--- src/rtl/shift_frame_pkg.sv ---
// Shared types and widths for the shift-register frame controller.
package shift_frame_pkg;

   typedef enum logic [1:0] {
      IDLE,
      LOAD,
      SHIFT,
      GAP
   } state_t;

   localparam int unsigned FRAME_CNT_W = 16;

endpackage

--- src/rtl/shift_frame_ctrl.sv ---
// Serializes handshaked parallel words into load/shift commands for a
// parallel-load shift register, with an inter-frame gap and frame counter.
module shift_frame_ctrl
   import shift_frame_pkg::*;
#(
   parameter int unsigned WIDTH      = 8,
   parameter int unsigned GAP_CYCLES = 1,
   parameter logic        FILL_BIT   = 1'b0
) (
   input  logic                   clk,
   input  logic                   rst,
   input  logic                   flush,
   input  logic                   s_valid,
   output logic                   s_ready,
   input  logic [WIDTH-1:0]       s_data,
   input  logic                   s_lsb_first,
   output logic                   sr_load_en,
   output logic                   sr_shift_en,
   output logic                   sr_direction,
   output logic [WIDTH-1:0]       sr_parallel_in,
   output logic                   sr_serial_in,
   output logic                   busy,
   output logic                   frame_done,
   output logic [FRAME_CNT_W-1:0] frame_count
);

   localparam int unsigned CNT_W = ($clog2(WIDTH) > 8) ? $clog2(WIDTH) : 8;
   localparam logic [CNT_W-1:0] SHIFT_LAST = CNT_W'(WIDTH - 1);
   localparam logic [CNT_W-1:0] GAP_LAST   = CNT_W'((GAP_CYCLES > 0) ? (GAP_CYCLES - 1) : 0);

   state_t                 state_q, state_d;
   logic [CNT_W-1:0]       cnt_q, cnt_d;
   logic [WIDTH-1:0]       data_q, data_d;
   logic                   dir_q, dir_d;
   logic                   frame_done_q, frame_done_d;
   logic [FRAME_CNT_W-1:0] frame_count_q, frame_count_d;

   // Next-state, counter and capture logic; flush overrides all transitions.
   always_comb begin
      state_d       = state_q;
      cnt_d         = cnt_q;
      data_d        = data_q;
      dir_d         = dir_q;
      frame_done_d  = 1'b0;
      frame_count_d = frame_count_q + FRAME_CNT_W'(frame_done_q);

      if (flush) begin
         state_d = IDLE;
         cnt_d   = '0;
      end else begin
         case (state_q)
            IDLE: begin
               if (s_valid) begin
                  data_d  = s_data;
                  dir_d   = s_lsb_first;
                  state_d = LOAD;
               end
            end
            LOAD: begin
               cnt_d   = '0;
               state_d = SHIFT;
            end
            SHIFT: begin
               if (cnt_q == SHIFT_LAST) begin
                  cnt_d        = '0;
                  frame_done_d = 1'b1;
                  state_d      = (GAP_CYCLES > 0) ? GAP : IDLE;
               end else begin
                  cnt_d = cnt_q + CNT_W'(1);
               end
            end
            GAP: begin
               if (cnt_q == GAP_LAST) begin
                  cnt_d   = '0;
                  state_d = IDLE;
               end else begin
                  cnt_d = cnt_q + CNT_W'(1);
               end
            end
            default: begin
               cnt_d   = '0;
               state_d = IDLE;
            end
         endcase
      end
   end

   always_ff @(posedge clk) begin
      if (rst) begin
         state_q       <= IDLE;
         cnt_q         <= '0;
         data_q        <= '0;
         dir_q         <= 1'b0;
         frame_done_q  <= 1'b0;
         frame_count_q <= '0;
      end else begin
         state_q       <= state_d;
         cnt_q         <= cnt_d;
         data_q        <= data_d;
         dir_q         <= dir_d;
         frame_done_q  <= frame_done_d;
         frame_count_q <= frame_count_d;
      end
   end

   // Moore decode of commands from the registered state.
   assign s_ready        = (state_q == IDLE) && !flush;
   assign busy           = (state_q != IDLE);
   assign sr_load_en     = (state_q == LOAD);
   assign sr_shift_en    = (state_q == SHIFT);
   assign sr_direction   = dir_q;
   assign sr_parallel_in = data_q;
   assign sr_serial_in   = FILL_BIT;
   assign frame_done     = frame_done_q;
   assign frame_count    = frame_count_q;

endmodule

--- config.mk ---
export PLATFORM = ihp-sg13g2
export DESIGN_NAME = shift_frame_ctrl
export DESIGN_NICKNAME = d
export VERILOG_FILES = /design/src/rtl/shift_frame_pkg.sv /design/src/rtl/shift_frame_ctrl.sv
export SDC_FILE = /design/constraint.sdc
export NUM_CORES = 1
export LEC_CHECK = 0
export BUFFER_PORTS_ARGS = -buffer_cell sg13g2_buf_4
export CORE_MARGIN = 20
export CORE_UTILIZATION = 30
export CTS_BUF_LIST = sg13g2_buf_4
export CTS_CLUSTER_SIZE = 7
export DETAILED_ROUTE_END_ITERATION = 7
export HOLD_SLACK_MARGIN = 0.08
export PLACE_DENSITY = 0.59
export SLEW_MARGIN = 0
export SYNTH_ARGS = -nofsm -noshare
export SYNTH_HDL_FRONTEND = slang
export SYNTH_SLANG_ARGS = --single-unit
--- constraint.sdc ---
create_clock -name clk -period 1.9 [get_ports clk]
set_input_delay 0.19 -clock clk [delete_from_list [all_inputs] [get_ports clk]]
set_output_delay 0.19 -clock clk [all_outputs]
set_load 0.02 [all_outputs]
**Yosys cells after proc, flatten, opt, wreduce, memory -nomap -nowiden**

Index checks and enable logic that the tools add are counted.

- Bits in registers: 36
- Input port bits: 13
- Output and inout port bits: 31
- Word-level logic and storage cells: 35

- Add/sub/neg operators: 2
- Eq/ne operators: 7
- Mux-type cells: 8
- Bitwise logic cells: 2
- Reduce and logical (&&, ||, !) cells: 10

Operators with widths:

| kind | count |
|---|---|
| $pmux W8 S3 | 1 |
| $add A16 B1 Y16 | 1 |
| $mux W8 | 2 |
| $add A8 B1 Y8 const B | 1 |
| $eq A8 B3 Y1 const B | 1 |
| $logic_not A8 Y1 | 1 |
| $pmux W2 S4 | 1 |
| $mux W2 | 3 |
| $reduce_and A3 Y1 | 2 |
| $eq A2 B2 Y1 const B | 2 |
| $ne A2 B2 Y1 const B | 2 |
| $reduce_bool A3 Y1 | 1 |
| $reduce_or A3 Y1 | 1 |
| $eq A2 B1 Y1 const B | 1 |
| $logic_not A2 Y1 | 1 |
| $ne A2 B1 Y1 const B | 1 |
| $not A1 Y1 | 2 |
| $reduce_bool A2 Y1 | 1 |
| $reduce_or A2 Y1 | 1 |
| $logic_and A1 B1 Y1 | 1 |
| $logic_not A1 Y1 | 1 |
| $mux W1 | 1 |

**Depth between registers and ports, before layout**

Gate-level depths: netlist of the first run.

- Depth after elaboration: 3
- Gate-level depth with buffers: 6
- Mapped depth without buffers: 4

**Worst setup path after synthesis of the first run**

No wires, ideal clock.

- Path kind: reg-to-reg
- Start point: reg state_q[1]
- End point: reg data_q[0] (netlist: sr_parallel_in[0])
- Arrival time: 0.947 ns
- Required time: 1.774 ns
- Setup slack: 0.827 ns
- Stages on the path, launching flop included: 7
- Period minus slack after synthesis: 1.073 ns
- Path through: dfrbpq_1 -> buf_8 -> nor3_1 -> and2_1 -> buf_2 -> nand2_1 -> a21oi_1

- Word-level cells in the longest chain between the ends: 2

Ends and longest elaborated chain:

| element | RTL line | RTL |
|---|---|---|
| start: declaration | shift_frame_ctrl.sv:31 | `state_t state_q, state_d;` |
| start signal: assignment | shift_frame_ctrl.sv:97 | `state_q <= state_d;` |
| $logic_not A2 Y1 | shift_frame_ctrl.sv:51 | `case (state_q)` |
| $reduce_and A3 Y1 (no source line) | -- |  |
| end signal: assignment | shift_frame_ctrl.sv:99 | `data_q <= data_d;` |
| end: declaration | shift_frame_ctrl.sv:33 | `logic [WIDTH-1:0] data_q, data_d;` |

No other way between the ends.
A chain may end at the register's enable or synchronous reset.

**Worst setup path in the final report of the first run**

- Start point: reg frame_done_q (netlist: frame_done)
- End point: reg frame_count_q[15] (netlist: frame_count[15])

- Word-level cells in the longest chain between the ends: 1

Ends and longest elaborated chain:

| element | RTL line | RTL |
|---|---|---|
| start: declaration | shift_frame_ctrl.sv:35 | `logic frame_done_q, frame_done_d;` |
| start signal: assignment | shift_frame_ctrl.sv:101 | `frame_done_q <= frame_done_d;` |
| $add A16 B1 Y16 | shift_frame_ctrl.sv:45 | `frame_count_d = frame_count_q + FRAME_CNT_W'(frame_done_q);` |
| end signal: assignment | shift_frame_ctrl.sv:102 | `frame_count_q <= frame_count_d;` |
| end: declaration | shift_frame_ctrl.sv:36 | `logic [FRAME_CNT_W-1:0] frame_count_q, frame_count_d;` |

No other way between the ends.

==> flow_summary.toml, run 1 <==
[timing]
period_share = 0.662
hold_viol_final = 0
drv_fanout = 0
tightest_slew_ns = 0.410
min_period_ns = 1.26
max_freq_mhz = 795
tns_ns = 0
finalSetupViolCount = 0
skew_ns = 0.00545
grt_setup_unrepaired = "false"
slew_headroom = 0.836
drv_slew = 0
whs_ns = 0.112

[synthesis]
synth_seq_cells = 36
synth.most_common_cell = "dfrbpq_1"
synthTopCellsByArea = "dfrbpq_1 55%, nand2_1 6.3%, nor2_1 5.4%, a21oi_1 5.1%, xnor2_1 4.5%"
syn_area_per_cell_um2 = 16.7
ys_types = 27
syn_area_um2 = 3220
synth_ff_type = "dfrbpq_1"
yosysTopAreaCell = "dfrbpq_1"
synthDominantCellAreaShare = 0.549
yosysSeqAreaShare = 0.549
synthTopCellsByCount = "36 x dfrbpq_1, 28 x nand2_1, 24 x nor2_1, 18 x a21oi_1"
syn_inst = 192
yosys_warnings = 1

[global_routing]
antenna_found_initial = 0
grt_pass1_vias = 1544
gr-total-overflow = 0
grt_use_total = 0.0421
grt_max_degree = 9
grt_pass1_wl_mm = 9.41

[cts]
holdBufCountCts = 0
cts_buffers = 9
clkTransAtPathRegs_ns = 0.04
post-cts-setup-buffers = 0
root_buffer = "buf_4"
clk_latency_ns = 0.22
htree_levels = 3
cts_tree = "done"
post_cts_resized = 0
clockBufferDepth = 2
cts.sinks = 36

[worst_setup_path]
path_max_fanout = 7
crit_type = "flip-flop to flip-flop"
path_cells = "nand4_1 > nor4_2 > nand4_1 > a21oi_1"
cp_data_required_time_ns = 2.00
worst_setup_path_start_kind = "flip-flop"
crit_arrival_ns = 1.36
critPathMaxStageDelay_ns = 0.39
cpMostUsedCell = "nand4_1"
end_kind = "flip-flop"
cp_slowest_cell = "nand4_1"

[route]
wl_per_cell_um = 20.7
drt-total-wl_mm = 5.84
drt_drc_violations_left = 0
route.vias.total = 1434
drtIter0Drc = 68
vias_per_cell = 5.09
drtPass1Iterations = 4
antenna_left = 0

[die]
tap_cells = 0
dieArea_um2 = 20600
ios = 44
die_height_um = 144
dieWidth_um = 144
initial_core_util = 0.317
core_area_um2 = 10100
std_cell_rows = 26

[layout]
syn2layout_area_growth_pct = 30.9
final_area_um2 = 4210
drive_above_1_share = 0.188
layout.nets = 293
antenna_cells = 0

[power]
irDropWorstVdd_v = 0.00348
power.density_nw_per_um2 = 349
power.leakage_uw = 0.387
total_power_uw = 1470

[run]
max_cap_viol_count = 0

[placed_design]
portBuffers = 42
routabilityCongestion = 0.469
place_hpwl_mm = 4.59
place_area_um2 = 4060

[outcome]
status = "completed"

[hold_path]
hp-class = "primary input to flip-flop"
-- layout make-up --
cell class,instances,area [µm²]
inverter,10,54.4
tie,37,269
sequential,36,1760
clock buffer,9,131
fill,640,5930
clock inverter,4,21.8
timing repair buffer,52,682
multi-input combinational,134,1290
-- critical path: cells and delay by family (launching register included) --
family / cells / cell delay (ns)
compound gates: 1 / 0.09
simple gates: 3 / 0.82
flops: 1 / 0.24
-- per-stage QoR --
stage	setup slack, ns	cells	util
floorplan	0.827	227	-
global placement	0.709	269	0.400
detailed placement	0.662	269	0.400
CTS	0.629	282	0.415
global route	0.461	282	0.415
finish	0.642	282	0.415
-- power by group --
part           internal [µW]  switching (µW)  total [µW]
Sequential              1040            4.03        1040
Combinational           32.5            42.5        75.1
Clock                    180             176         356
-- metal layers --
metal	routed length, µm	up-vias	track usage
Metal2	3240	616	0.107
Metal3	2580	7	0.0664
Metal4	15	0	0
Metal5	0	-	0
Metal1	-	811	-
-- worst paths after layout --
check | startpoint | to | slack [ns] | cells after the start
worst max-delay path | frame_done | frame_count[15] | 0.64 | 4
worst min-delay path | rst | sr_parallel_in[6] | 0.11 | 2
worst max register to register | frame_done | frame_count[15] | 0.64 | 4
worst min register to register | sr_parallel_in[4] | sr_parallel_in[4] | 0.30 | 2
-- placed cells by master (no fill, tap or decap) --
master	count
buf_4	51
dfrbpq_1	36
tiehi	36
nand2_1	28
nor2_1	24
a21oi_1	18
inv_1	14
nand3_1	10
xnor2_1	10
buf_1	10
nor3_1	8
nand4_1	6
xor2_1	5
nor4_1	4
o21ai_1	4
nand2b_1	2
and2_1	2
and4_1	2
or2_1	2
mux2_1	2
or4_1	2
nand3b_1	2
nand2_2	1
nor4_2	1
a221oi_1	1
tielo	1
-- logic make-up after synthesis --
kind of cell | count (synthesis) | share of synthesized area
buf+inv | 20 | 0.0463
other cells | 2 | 0.00451
simple gates | 94 | 0.255
compound gates | 23 | 0.0666
mux | 2 | 0.0113
xor+xnor | 15 | 0.0677
flops | 36 | 0.549
-- sequential cells by signal, indices dropped and copies added, names as in the netlist --
signal / flops
state_q: 2
sr_direction: 1
frame_count: 16
sr_parallel_in: 8
frame_done: 1
cnt_q: 8
Note: power is estimated with default switching activity, not from simulation.
==> run 2, diff against run 1 <==
==> constraint.sdc (replaced) <==
create_clock -name clk -period 1.2 [get_ports clk]
set_input_delay 0.12 -clock clk [delete_from_list [all_inputs] [get_ports clk]]
set_output_delay 0.12 -clock clk [all_outputs]
set_load 0.02 [all_outputs]
==> flow_summary.toml, run 2 (synthesized netlist as in run 1, its figures left out) <==
[timing]
drv_fanout = 0
grt_setup_unrepaired = "false"
slew_headroom = 0.886
drv_slew = 0
tns_ns = 0
period_share = 0.913
hold_viol_final = 0
max_freq_mhz = 912
min_period_ns = 1.10
finalSetupViolCount = 0
skew_ns = 0.00363
tightest_slew_ns = 0.287

[run]
max_cap_viol_count = 0

[layout]
n_fill_cell = 625
drive_above_1_share = 0.187
multi_input_area_um2 = 1300
largest_register_ffs = 16
antenna_cells = 0
syn2layout_area_growth_pct = 38.2
regArea_um2 = 1760
layout.nets = 310
final_common_cell = "buf_4"
layout_common_cells = "52 x buf_4, 36 x dfrbpq_1, 36 x tiehi"

[worst_setup_path]
worst_setup_path_start_kind = "flip-flop"
path_max_fanout = 7
path_cells = "buf_1 > nor2_1 > inv_1 > buf_4"
end_kind = "primary output"
worst_r2r_path_depth = 6
reg2reg_from = "frame_count[1]"
critPathMaxStageDelay_ns = 0.26
crit_type = "flip-flop to primary output"
crit_arrival_ns = 0.98
r2r_end = "frame_count[9]"
r2r_slack_ns = 0.13
cp_data_required_time_ns = 1.08
cp_slowest_cell = "nor2_1"

[route]
drtPass1Iterations = 4
wl_metal4_um = 40
vias_per_cell = 5.03
wl_per_cell_um = 21.0
antenna_left = 0
wl_metal3_mm = 2.69
drt_drc_violations_left = 0
route.vias.total = 1504
drt-total-wl_mm = 6.28
drtIter0Drc = 52
wl_metal2_mm = 3.55

[cts]
clk_latency_ns = 0.22
post-cts-setup-buffers = 0
cts_tree = "done"
clockBufferDepth = 2
clkTransAtPathRegs_ns = 0.04
cts.sinks = 36
root_buffer = "buf_4"
htree_levels = 3
cts_buffers = 9

[global_routing]
grt_use_total = 0.0450
grt_pass1_vias = 1611
antenna_found_initial = 0
gr-total-overflow = 0
grt_pass1_wl_mm = 10.1
grt_max_degree = 9

[power]
power.leakage_uw = 0.378
power.density_nw_per_um2 = 529
irDropWorstVdd_v = 0.00384
total_power_uw = 2350

[hold_path]
hold_depth = 3
whs_endpoint = "state_q[0]"
hold_start = "s_valid"
hp-class = "primary input to flip-flop"

[outcome]
status = "completed"

[die]
initial_core_util = 0.317
tap_cells = 0
ios = 44
core_area_um2 = 10100
dieWidth_um = 144
die_height_um = 144
dieArea_um2 = 20600
std_cell_rows = 26

[placed_design]
routabilityCongestion = 0.482
portBuffers = 42
place_hpwl_mm = 4.89
-- run 2: cell count changes in the layout (fill, tap and decap cells not counted), sizes merged --
cell	previous run	this run
buf	61	68
dlygate4sd3	0	10
-- run 2: worst max-delay path by stage --
stage,start,to,depth (start not counted)
floorplan,state_q[1],sr_parallel_in[0],6
global placement,frame_count[1],frame_count[9],6
detailed placement,frame_count[2],frame_count[9],6
CTS,frame_count[2],frame_count[9],6
global route,state_q[1],busy,4
finish,state_q[1],busy,4
-- run 2: critical path, delay by kind of cell, from the launching register on --
kind / cells / cell delay (ns)
buf+inv: 3 / 0.31
simple gates: 1 / 0.26
flops: 1 / 0.19
-- run 2: area by class of cell --
class,instances,area share
clock buffer,9,0.0294
timing repair buffer,69,0.204
sequential,36,0.397
clock inverter,4,0.00490
inverter,10,0.0122
multi-input combinational,134,0.292
tie,37,0.0604
-- run 2: where the power goes --
part           switching (µW)  internal [µW]
clock                     277            284
combinational            73.2           70.6
sequential               5.60           1640
-- run 2: layer usage --
metal | part of all wire | up-vias | track usage
Metal4 | 0.0064 | 0 | 0
Metal2 | 0.57 | 649 | 0.115
Metal1 | - | 845 | -
Metal5 | 0 | - | 0
Metal3 | 0.43 | 10 | 0.0700
-- run 2: through the flow --
step	worst slack (ns)	instances	hold slack (ns)	instance area, µm²	utilization
after floorplan	0.127	227	0.226	3470	-
after global placement	0.123	276	0.271	4120	0.406
after detailed placement	0.0817	276	0.272	4120	0.406
after CTS	0.0678	299	0.110	4430	0.437
after global routing	0.00994	299	0.118	4440	0.438
final	0.104	299	0.119	4440	0.438
-- run 2: what timing repair did --
action | in CTS | in global routing
hold buffers | 10 | 0
endpoints found under the setup margin | 0 | 2
hold endpoints to repair | 9 | 0
gates resized for setup | 0 | 2
==> run 3, diff against run 2 <==
--- a/config.mk
+++ b/config.mk
@@ -6,13 +6,15 @@
 export NUM_CORES = 1
 export LEC_CHECK = 0
 export BUFFER_PORTS_ARGS = -buffer_cell sg13g2_buf_4
+export CELL_PAD_IN_SITES_DETAIL_PLACEMENT = 1
+export CELL_PAD_IN_SITES_GLOBAL_PLACEMENT = 1
 export CORE_MARGIN = 20
 export CORE_UTILIZATION = 30
 export CTS_BUF_LIST = sg13g2_buf_4
 export CTS_CLUSTER_SIZE = 7
 export DETAILED_ROUTE_END_ITERATION = 7
 export HOLD_SLACK_MARGIN = 0.08
-export PLACE_DENSITY = 0.59
+export PLACE_DENSITY = 0.69
 export SLEW_MARGIN = 0
 export SYNTH_ARGS = -nofsm -noshare
 export SYNTH_HDL_FRONTEND = slang
==> flow_summary.toml, run 3 (synthesized netlist as in run 1, its figures left out) <==
[worst_setup_path]
cp_data_required_time_ns = 1.08
end_kind = "primary output"
path_buf_inv = 3
crit_arrival_ns = 0.99
cp_slowest_cell = "nor2_1"
worst_setup_path_start_kind = "flip-flop"
worst_r2r_path_depth = 5
r2r_slack_ns = 0.12
critPathMaxStageDelay_ns = 0.25
crit_family = "buffers and inverters"
r2r_end = "frame_count[15]"
crit_type = "flip-flop to primary output"
path_cells = "buf_1 > nor2_1 > inv_1 > buf_4"
reg2reg_from = "frame_count[2]"
worstSetupPathDepth = 4
path_max_fanout = 7

[timing]
finalSetupViolCount = 0
hold_viol_final = 0
grt_setup_unrepaired = "false"
drv_fanout = 0
max_freq_mhz = 902
tightest_slew_ns = 0.292
drv_slew = 0
min_period_ns = 1.11
period_share = 0.923
tns_ns = 0
skew_ns = 0.00252
slew_headroom = 0.884

[power]
power.leakage_uw = 0.347
power.density_nw_per_um2 = 530
power_frac_clock = 0.244
irDropWorstVdd_v = 0.00485
p_int_uw = 2000
switching_share = 0.158
total_power_uw = 2370
p_sw_uw = 376
p_comb_frac = 0.062
seqPwrFrac = 0.694

[layout]
layout.nets = 311
antenna_cells = 0
syn2layout_area_growth_pct = 39.2
layout_common_cells = "53 x buf_4, 36 x dfrbpq_1, 36 x tiehi"
final_common_cell = "buf_4"
fin_cells = 300
drive_above_1_share = 0.193
largest_register_ffs = 16

[route]
route.vias.total = 1537
drtPass1Iterations = 4
vias_per_cell = 5.12
antenna_left = 0
drt-total-wl_mm = 6.99
drt_drc_violations_left = 0
wl_per_cell_um = 23.3
drtIter0Drc = 82

[die]
core_area_um2 = 10100
dieArea_um2 = 20600
dieWidth_um = 144
tap_cells = 0
die_height_um = 144
initial_core_util = 0.317
std_cell_rows = 26
ios = 44

[cts]
htree_levels = 3
cts_tree = "done"
root_buffer = "buf_4"
cts.sinks = 36
clockBufferDepth = 2
clkTransAtPathRegs_ns = 0.04
cts_buffers = 9
clk_latency_ns = 0.23

[hold_path]
whs_endpoint = "state_q[0]"
hold_start = "s_valid"
hp-class = "primary input to flip-flop"
hold_depth = 3

[placed_design]
routabilityCongestion = 0.471
place_hpwl_mm = 5.38
portBuffers = 42
dp_cells = 274

[global_routing]
grt_pass1_wl_mm = 10.9
grt_use_total = 0.0499
grt_pass1_vias = 1635
antenna_found_initial = 0
gr-total-overflow = 0
grt_max_degree = 9

[run]
max_cap_viol_count = 0

[outcome]
status = "completed"
## run 3: power by group through the flow
stage	clock [µW]	combinational [µW]	sequential, µW
2_1_floorplan	0	53.7	1670
3_3_place_gp	0	125	1670
3_5_place_dp	0	126	1670
4_1_cts	603	147	1650
5_1_grt	661	162	1640
6_report	579	147	1650
## run 3: what timing repair did
item	in CTS	in global routing
endpoints found under the setup margin	0	3
hold buffers	10	0
hold endpoints to repair	11	0
setup buffers	0	3
gates resized for setup	0	2
## run 3: cell type report
type / instances / area (µm²)
tie: 37 / 269
clock inverter: 4 / 21.8
sequential: 36 / 1760
clock buffer: 9 / 131
multi-input combinational: 134 / 1300
fill: 731 / 5670
timing repair buffer: 70 / 936
inverter: 10 / 54.4
## run 3: metal layers
metal | routed length, µm | GRT usage | up-vias | part of all wire
Metal1 | - | - | 851 | -
Metal2 | 4100 | 0.139 | 672 | 0.59
Metal3 | 2800 | 0.0688 | 14 | 0.40
Metal4 | 85 | 0 | 0 | 0.012
Metal5 | 0 | 0 | - | 0
## run 3: tightest hold or removal path, delay by kind of cell
kind                   cells  cell delay (ns)
buffers and inverters      1             0.07
AO/OA/AOI/OAI              2             0.14
## run 3: through the flow
stage,cell area [µm²],setup WS [ns],hold WS [ns],util
after floorplan,3470,0.127,0.226,-
after global placement,4110,0.155,0.287,0.405
after detailed placement,4110,0.117,0.299,0.405
after CTS,4430,0.0928,0.125,0.436
after global routing,4470,0.0123,0.127,0.441
final,4470,0.0919,0.133,0.441
## run 3: worst max path at each step
stage,from,to,slack [ns]
after floorplan,state_q[1],sr_parallel_in[0],0.13
after CTS,state_q[1],busy,0.09
after global placement,frame_count[1],frame_count[15],0.15
after detailed placement,frame_count[2],frame_count[15],0.12
final,state_q[1],busy,0.09
after global routing,state_q[1],busy,0.01
